[src/rtl/mod12_display_scan.sv]
// Two-digit multiplexed 7-segment driver for a MOD12 counter value.
// Flags 11<->0 wrap events and latches illegal codes.
module mod12_display_scan #(
  parameter int SCAN_DIV = 4
) (
  input  logic       clock,
  input  logic       reset,
  input  logic [3:0] data_in,
  input  logic       mode,
  output logic [6:0] seg,
  output logic [1:0] an,
  output logic       wrap_up,
  output logic       wrap_dn,
  output logic       err
);

  typedef enum logic {
    ONES,
    TENS
  } scan_t;

  localparam logic [7:0] DIV_LAST = 8'(SCAN_DIV - 1);

  scan_t       state;
  scan_t       state_nx;
  logic [7:0]  div;
  logic [7:0]  div_nx;
  logic [3:0]  data_q;
  logic        primed;
  logic [3:0]  ones;
  logic        tens;
  logic        illegal;
  logic [6:0]  seg_nx;
  logic [1:0]  an_nx;

  function automatic logic [6:0] enc(input logic [3:0] d);
    logic [6:0] p;
    p = 7'h00;
    unique case (d)
      4'd0: p = 7'h3F;
      4'd1: p = 7'h06;
      4'd2: p = 7'h5B;
      4'd3: p = 7'h4F;
      4'd4: p = 7'h66;
      4'd5: p = 7'h6D;
      4'd6: p = 7'h7D;
      4'd7: p = 7'h07;
      4'd8: p = 7'h7F;
      4'd9: p = 7'h6F;
      default: p = 7'h00;
    endcase
    return p;
  endfunction

  // BCD split of the registered count
  always_comb begin
    illegal = data_q > 4'd11;
    tens    = 1'b0;
    ones    = data_q;
    if (data_q >= 4'd10) begin
      tens = 1'b1;
      ones = data_q - 4'd10;
    end
  end

  // Scan divider/state advance and next display pattern
  always_comb begin
    div_nx   = div + 8'd1;
    state_nx = state;
    an_nx    = 2'b01;
    seg_nx   = 7'h00;
    if (div == DIV_LAST) begin
      div_nx   = 8'd0;
      state_nx = (state == ONES) ? TENS : ONES;
    end
    if (state == TENS) begin
      an_nx = 2'b10;
    end
    if (illegal) begin
      seg_nx = 7'h40;
    end else if (state == ONES) begin
      seg_nx = enc(ones);
    end else if (tens) begin
      seg_nx = enc(4'd1);
    end
  end

  // Scan FSM and registered display outputs
  always_ff @(posedge clock or posedge reset) begin
    if (reset) begin
      state <= ONES;
      div   <= 8'd0;
      an    <= 2'b00;
      seg   <= 7'h00;
    end else begin
      state <= state_nx;
      div   <= div_nx;
      an    <= an_nx;
      seg   <= seg_nx;
    end
  end

  // Input sampling, wrap detection and sticky error
  always_ff @(posedge clock or posedge reset) begin
    if (reset) begin
      data_q  <= 4'd0;
      primed  <= 1'b0;
      wrap_up <= 1'b0;
      wrap_dn <= 1'b0;
      err     <= 1'b0;
    end else begin
      data_q  <= data_in;
      primed  <= 1'b1;
      wrap_up <= primed & (data_q == 4'd11)
                 & (data_in == 4'd0) & mode;
      wrap_dn <= primed & (data_q == 4'd0)
                 & (data_in == 4'd11) & ~mode;
      if (data_in > 4'd11) begin
        err <= 1'b1;
      end
    end
  end

endmodule
[config.mk]
export PLATFORM = asap7
export DESIGN_NAME = mod12_display_scan
export DESIGN_NICKNAME = d
export VERILOG_FILES = /design/src/rtl/mod12_display_scan.sv
export SDC_FILE = /design/constraint.sdc
export NUM_CORES = 1
export LEC_CHECK = 0
export BUFFER_PORTS_ARGS = -buffer_cell BUFx3_ASAP7_75t_R
export CAP_MARGIN = 20
export CORE_UTILIZATION = 32
export CORNER = TC
export DETAILED_ROUTE_END_ITERATION = 12
export GPL_ROUTABILITY_DRIVEN = 1
export GPL_TIMING_DRIVEN = 0
export MAX_ROUTING_LAYER = M5
export SYNTH_ARGS = -nofsm -noshare
export SYNTH_HDL_FRONTEND = slang
export SYNTH_SLANG_ARGS = --single-unit
export TNS_END_PERCENT = 20
[constraint.sdc]
# times in ps, capacitances in fF
create_clock -name clock -period 530 [get_ports clock]
set_input_delay 53 -clock clock [delete_from_list [all_inputs] [get_ports clock]]
set_output_delay 53 -clock clock [all_outputs]
set_load 2 [all_outputs]
==> results of run 1 <==
==> timing repair <==
action                                 in CTS  in global routing
setup buffers                               0                  0
endpoints found under the hold margin       4                  0
hold buffers                                4                  0
==> power by group <==
group          internal [W]  switching [W]   total, W
Sequential        0.0000423    0.000000733  0.0000431
Clock             0.0000122      0.0000165  0.0000287
Combinational    0.00000646     0.00000773  0.0000142
Total             0.0000610      0.0000249  0.0000859
==> routing by layer <==
metal  share of wire, %  up-vias  track usage (%)  routed length (um)
M6                    0        0                -                   0
M2                   37      572            7.077                  91
M5                  4.1        0            1.341                  10
M7                    0        -                -                   0
M3                   51       48            7.574                 123
M1                    -      415                -                   -
M4                  7.4       13            1.712                  18
==> cell usage after synthesis (all sizes together) (3+ instances only) <==
| library cell | n | share of area, % |
|---|---|---|
| AND2 | 3 | 1.6 |
| AND3 | 3 | 1.6 |
| AND4 | 3 | 1.8 |
| AO21 | 8 | 4.2 |
| BUF | 4 | 2.2 |
| DFFASRHQN | 26 | 59 |
| INV | 24 | 6.4 |
| NOR2 | 3 | 1.6 |
| OA21 | 3 | 1.8 |
| OA211 | 3 | 2.1 |
| OR3 | 4 | 2.1 |
| OR4 | 5 | 3.0 |
| XOR2 | 5 | 4.8 |
==> flip-flops by register name, indices dropped and copies added, names as in the netlist <==
| name | count |
|---|---|
| div | 8 |
| seg | 7 |
| data_q | 4 |
| err | 1 |
| wrap_dn | 1 |
| state | 1 |
| an | 2 |
| wrap_up | 1 |
| primed | 1 |
==> cell type report <==
cell class	count	area, sq um	area share (%)
repair buffers	22	1.866	8.620
tie cells	27	1.181	5.455
clock buffers	4	0.3937	1.818
inverters	24	1.064	4.916
flip-flops and latches	26	9.856	45.52
well taps	52	1.516	7.003
plain buffers	4	0.3645	1.684
multi-input cells	50	5.409	24.98
==> critical path: stages, from the launching register on <==
cell and delay (ps):
DFFASRHQNx1 87, OR4x1 54, OR3x1 39, OR2x2 27
XOR2x2 32
==> kinds of logic after synthesis <==
kind of cell | share of synthesized area [%]
buf+inv | 8.537
flops | 58.89
simple gates | 13.41
compound gates | 12.20
xor+xnor | 6.707
other cells | 0.2613
==> through the flow <==
stage,utilization (%),total power [W]
finish,42.94,0.00008593
global route,42.94,0.00008900
CTS,42.94,0.00008681
detailed placement,41.58,0.00005832
global placement,41.58,0.00005817
floorplan,-,0.00005412
==> worst max-delay path by stage <==
stage	start	to	slack (ps)	cells past startpoint
final	div[0]	div[7]	279	4
after global routing	div[0]	div[7]	273	4
after CTS	div[0]	div[7]	279	4
after detailed placement	div[0]	div[7]	283	4
after global placement	div[0]	div[7]	285	4
after floorplan	div[0]	div[7]	292	4
==> impl_metrics.tcl, run 1 <==
set metrics [dict create \
    setup-tns-final_ps 0 \
    cts_tree "done" \
    timing.hold.ws_ps 13.49 \
    core_area_sq_um 50.42 \
    setup_viol 0 \
    setup_ws_ps 279.3 \
    layout.cells.most_common "TIEHIx1" \
    skew_ps 4.465 \
    grt_max_degree 27 \
    antenna_cells 0 \
    ys_ff_latch 26 \
    worstMarginPinSlew_ps 214.1 \
    hold_viol_final 0 \
    globalplace.congestion 0.5065 \
    slew_violations 0 \
    path_class "reg -> reg" \
    num_io_pins 19 \
    wl_per_cell_um 1.163 \
    clockBufferDepth 2 \
    cts.sinks 26 \
    die_x_um 9.232 \
    syn_area_per_cell_sq_um 0.1594 \
    cellLeakagePower_nw 14.11 \
    dr_total_vias 1048 \
    clock_latency_ps 50 \
    rsz0062_at_grt "false" \
    ys_types 24 \
    viasPerCell 5.014 \
    synth_cells 105 \
    dp.cells 201 \
    fin_crit_sh_pct 47.29 \
    yosys_warnings 1 \
    holdPathEnd "data_q[0]" \
    async_reset_ff_share_pct 100.0 \
    ys.flop_type "DFFASRHQNx1" \
    cts_resized 0 \
    min_delay_path_depth 2 \
    max_freq_mhz 3990 \
    hold_path.class "in -> reg" \
    r2r_end "div[7]" \
    antenna_left 0 \
    peakVddDrop_mv 1.003 \
    pre_cts_ws_ps 283.2 \
    fin_area_sq_um 21.65 \
    r2r-start "div[0]" \
    io_buffers 18 \
    clock-root-buffer "BUFx2" \
    outcome "finished, final reports clean" \
    areaGrowthSynthToFinish_pct 29.35 \
    dieArea_sq_um 85.23 \
    rr_worst_depth 4 \
    routed_wl_um 243 \
    cts_max_level 1 \
    grtUsageTotal_pct 4.728 \
    min_period_ps 250.7 \
    hp-start "data_in[0]" \
    critical_path.max_fanout 6 \
    fp.dieH_um 9.232 \
    power_density_nw_per_um2 3969 \
    place_area_sq_um 20.97 \
    reg2reg_slack_ps 279 \
    grt_remaining_overflow 0 \
    cts_inserted_buffers 3 \
    grt_pass1_vias 994 \
    final_cell_mix "TIEHIx1 (27), DFFASRHQNx1 (26), INVx1 (23), BUFx3 (18), BUFx2 (10)" \
    nNetsFinal 165 \
    drt_iter0_markers 42 \
    fin_cells 209 \
    dr.pass1.iters 2 \
    critPathRequiredTime_ps 569 \
    path_clk_slew_ps 41 \
    synth_area_sq_um 16.74 \
    row_count 26 \
    drive_above_1_share_pct 30.57 \
    cp_data_arrival_time_ps 290 \
    dp_hpwl_um 182.1 \
    grt_first_pass_wirelength_um 409 \
    start_kind "flop" \
    cp-end-kind "flop" \
    initial_core_util_pct 33.20 \
    yosysSeqAreaShare_pct 58.89 \
    nFillCells 269 \
    slew-limit-headroom_pct 33.11 \
    max_cap_viol_count 0 \
    drc 0 \
]
(Power assumes the default switching activity.)
==> run 2, diff against run 1 <==
Settings changed: ABC_AREA from default to 1.
Clock period 530 ps to 220 ps, I/O delays scaled along.
==> run 2 against run 1 <==
Compared with the run above:
- critical path type unchanged
- sequential power rose by 150%
- critical endpoint is now seg[6]
- first-iteration DRC count decreased by 74%
- the run now ends with setup timing unresolved
- cell count up 11%
- sequential share of layout area shrank 4.0 points
- largest power group unchanged
==> impl_metrics.tcl, run 2 <==
set metrics [dict create \
    outcome "complete, but fails checks" \
    violations "setup timing" \
    synth_compound_area_share_pct 8.046 \
    ys.flop_type "DFFASRHQNx1" \
    worstMarginPinSlew_ps 214.7 \
    synthTopCellsByCount "INVx1 (28), DFFASRHQNx1 (26), NAND2x1 (7), XOR2x2 (7)" \
    multi_input_area_sq_um 6.342 \
    yosys_warnings 1 \
    largest_reg_flops 8 \
    path_clk_slew_ps 42 \
    grtUsageTotal_pct 4.868 \
    max_cap_viol_count 0 \
    grt_remaining_overflow 0 \
    clkPwrFrac_pct 31.9 \
    critPathRequiredTime_ps 255 \
    cts_tree "done" \
    areaGrowthSynthToFinish_pct 33.66 \
    seqCellArea_sq_um 9.856 \
    row_count 27 \
    hold_viol_final 0 \
    drive_above_1_share_pct 35.96 \
    synth_top_area_share_pct 55.50 \
    setup-tns-final_ps -7.083 \
    slew_violations 0 \
    wl_m3_um 124 \
    grt_max_degree 27 \
    wl_per_cell_um 1.034 \
    final_cell_mix "INVx1 (28), TIEHIx1 (27), DFFASRHQNx1 (26), BUFx3 (23), BUFx2 (16)" \
    drt_iter0_markers 11 \
    initial_core_util_pct 32.93 \
    nFillCells 272 \
    max_freq_mhz 4468 \
    antenna_left 0 \
    yosysTopAreaCell "DFFASRHQNx1" \
    synth.most_common_cell "INVx1" \
    yosysSeqAreaShare_pct 55.50 \
    cellLeakagePower_nw 15.81 \
    clockBufferDepth 2 \
    fin_crit_sh_pct 101.7 \
    largest-register "div" \
    num_io_pins 19 \
    antenna_cells 0 \
    cp-end-kind "flop" \
    synth-simple-area-share_pct 20.69 \
    m2_length_um 91 \
    cts_max_level 1 \
    synth_fa_ha_area_share_pct 0 \
    cp_data_arrival_time_ps 259 \
    die_x_um 9.449 \
    viasPerCell 4.500 \
    io_buffers 18 \
    globalplace.congestion 0.5347 \
    ys_types 25 \
    m4WireLength_um 21 \
    cts.sinks 26 \
    largestRegisters "div x8, seg x7, data_q x4" \
    dieArea_sq_um 89.28 \
    dr.pass1.iters 3 \
    ys_ff_latch 26 \
    min_period_ps 223.8 \
    combPwrFrac_pct 19.9 \
    nNetsFinal 186 \
    dp_hpwl_um 186.4 \
    layout.cells.most_common "INVx1" \
    core_area_sq_um 53.93 \
    syn_area_per_cell_sq_um 0.1558 \
    hold_path.class "in -> reg" \
    routed_wl_um 240 \
    grt_first_pass_wirelength_um 437 \
    p_int_w 0.0001516 \
    seq_power_share_pct 48.3 \
    synth_area_sq_um 17.76 \
    setup_ws_ps -3.814 \
    pre_cts_ws_ps -14.15 \
    path_class "reg -> reg" \
    grt_pass1_vias 1056 \
    start_kind "flop" \
    power.total_w 0.0002198 \
    rsz0062_at_grt "true" \
    drc 0 \
    peakVddDrop_mv 2.784 \
    cts_inserted_buffers 3 \
    clock-root-buffer "BUFx2" \
    p_switching_w 0.00006818 \
    synth_cells 114 \
    fp.dieH_um 9.449 \
    synth-xor-area-share_pct 6.322 \
    setup_viol 3 \
    synth_comb_area_leader "simple AND/OR/NAND/NOR gates" \
    dr_total_vias 1044 \
    clock_latency_ps 49 \
    slew-limit-headroom_pct 32.91 \
    ys_top_cells_by_area "DFFASRHQNx1 (56%), INVx1 (6.9%), XOR2x2 (6.3%)" \
    switching_share_pct 31.02 \
    skew_ps 4.022 \
    async_reset_ff_share_pct 100.0 \
    critical_path.max_fanout 6 \
    power_density_nw_per_um2 9259 \
]
==> run 2: path summary, 6_finish.rpt <==
path	startpoint	endpoint	slack (ps)	depth (start not counted)
worst max register to register	data_q[2]	seg[6]	-4	6
worst min-delay path	mode	wrap_dn	14	5
max in group asynchronous	reset	seg[0]	163	2
min in group asynchronous	reset	div[7]	16	2
worst min register to register	state	an[0]	49	0
worst max-delay path	data_q[2]	seg[6]	-4	6
==> run 2: critical path: stages (launching register included) <==
cell and delay (ps):
DFFASRHQNx1 86, INVx2 16, OA21x2 39, NAND2x2 19, NAND2x2 20, OAI21x1 16, NAND2x2 12
==> run 2: stage by stage <==
| stage | util [%] | area [sq um] | hold WS [ps] | instances |
|---|---|---|---|---|
| after floorplan | - | 18.90 | 11.62 | 140 |
| after global placement | 40.88 | 22.05 | 27.75 | 212 |
| after detailed placement | 40.88 | 22.05 | 28.11 | 212 |
| after CTS | 43.74 | 23.59 | 11.76 | 231 |
| after global routing | 44.01 | 23.74 | 12.72 | 232 |
| final | 44.01 | 23.74 | 13.70 | 232 |
==> run 2: layout make-up <==
cell class	instances	area share (%)
Timing Repair Buffer	35	12.10
Tie cell	27	4.975
Clock buffer	4	1.658
Tap cell	54	6.634
Buffer	1	0.3686
Multi-Input combinational cell	54	26.72
Sequential cell	26	41.52
Inverter	31	6.020
==> run 2: power by group through the flow <==
stage / logic [W] / clock network, W / registers [W]
floorplan: 0.0000279 / 0 / 0.000110
global placement: 0.0000388 / 0 / 0.000110
detailed placement: 0.0000392 / 0 / 0.000110
CTS: 0.0000440 / 0.0000718 / 0.000106
global route: 0.0000464 / 0.0000748 / 0.000106
finish: 0.0000436 / 0.0000700 / 0.000106
==> run 2: what timing repair did <==
item | CTS | global route
pin swaps | 3 | 3
gates cloned | 0 | 0
setup buffers | 3 | 1
endpoints found under the hold margin | 7 | 0
setup endpoints to repair | 7 | 8
hold buffers | 13 | 0
gates resized for setup | 1 | 1
==> run 2: cells by family after synthesis <==
family,after synthesis
XOR/XNOR,7
other,1
buffers and inverters,33
flip-flops,26
AND/OR/NAND/NOR,34
AO/OA/AOI/OAI,13
==> run 2: metal layers <==
layer | global-route usage, % | part of all wire (%) | vias to the layer above
M3 | 8.060 | 52 | 39
M7 | - | 0 | -
M2 | 7.459 | 38 | 556
M1 | - | - | 442
M6 | - | 0 | 0
M4 | 1.665 | 8.8 | 7
M5 | 0.9183 | 1.7 | 0
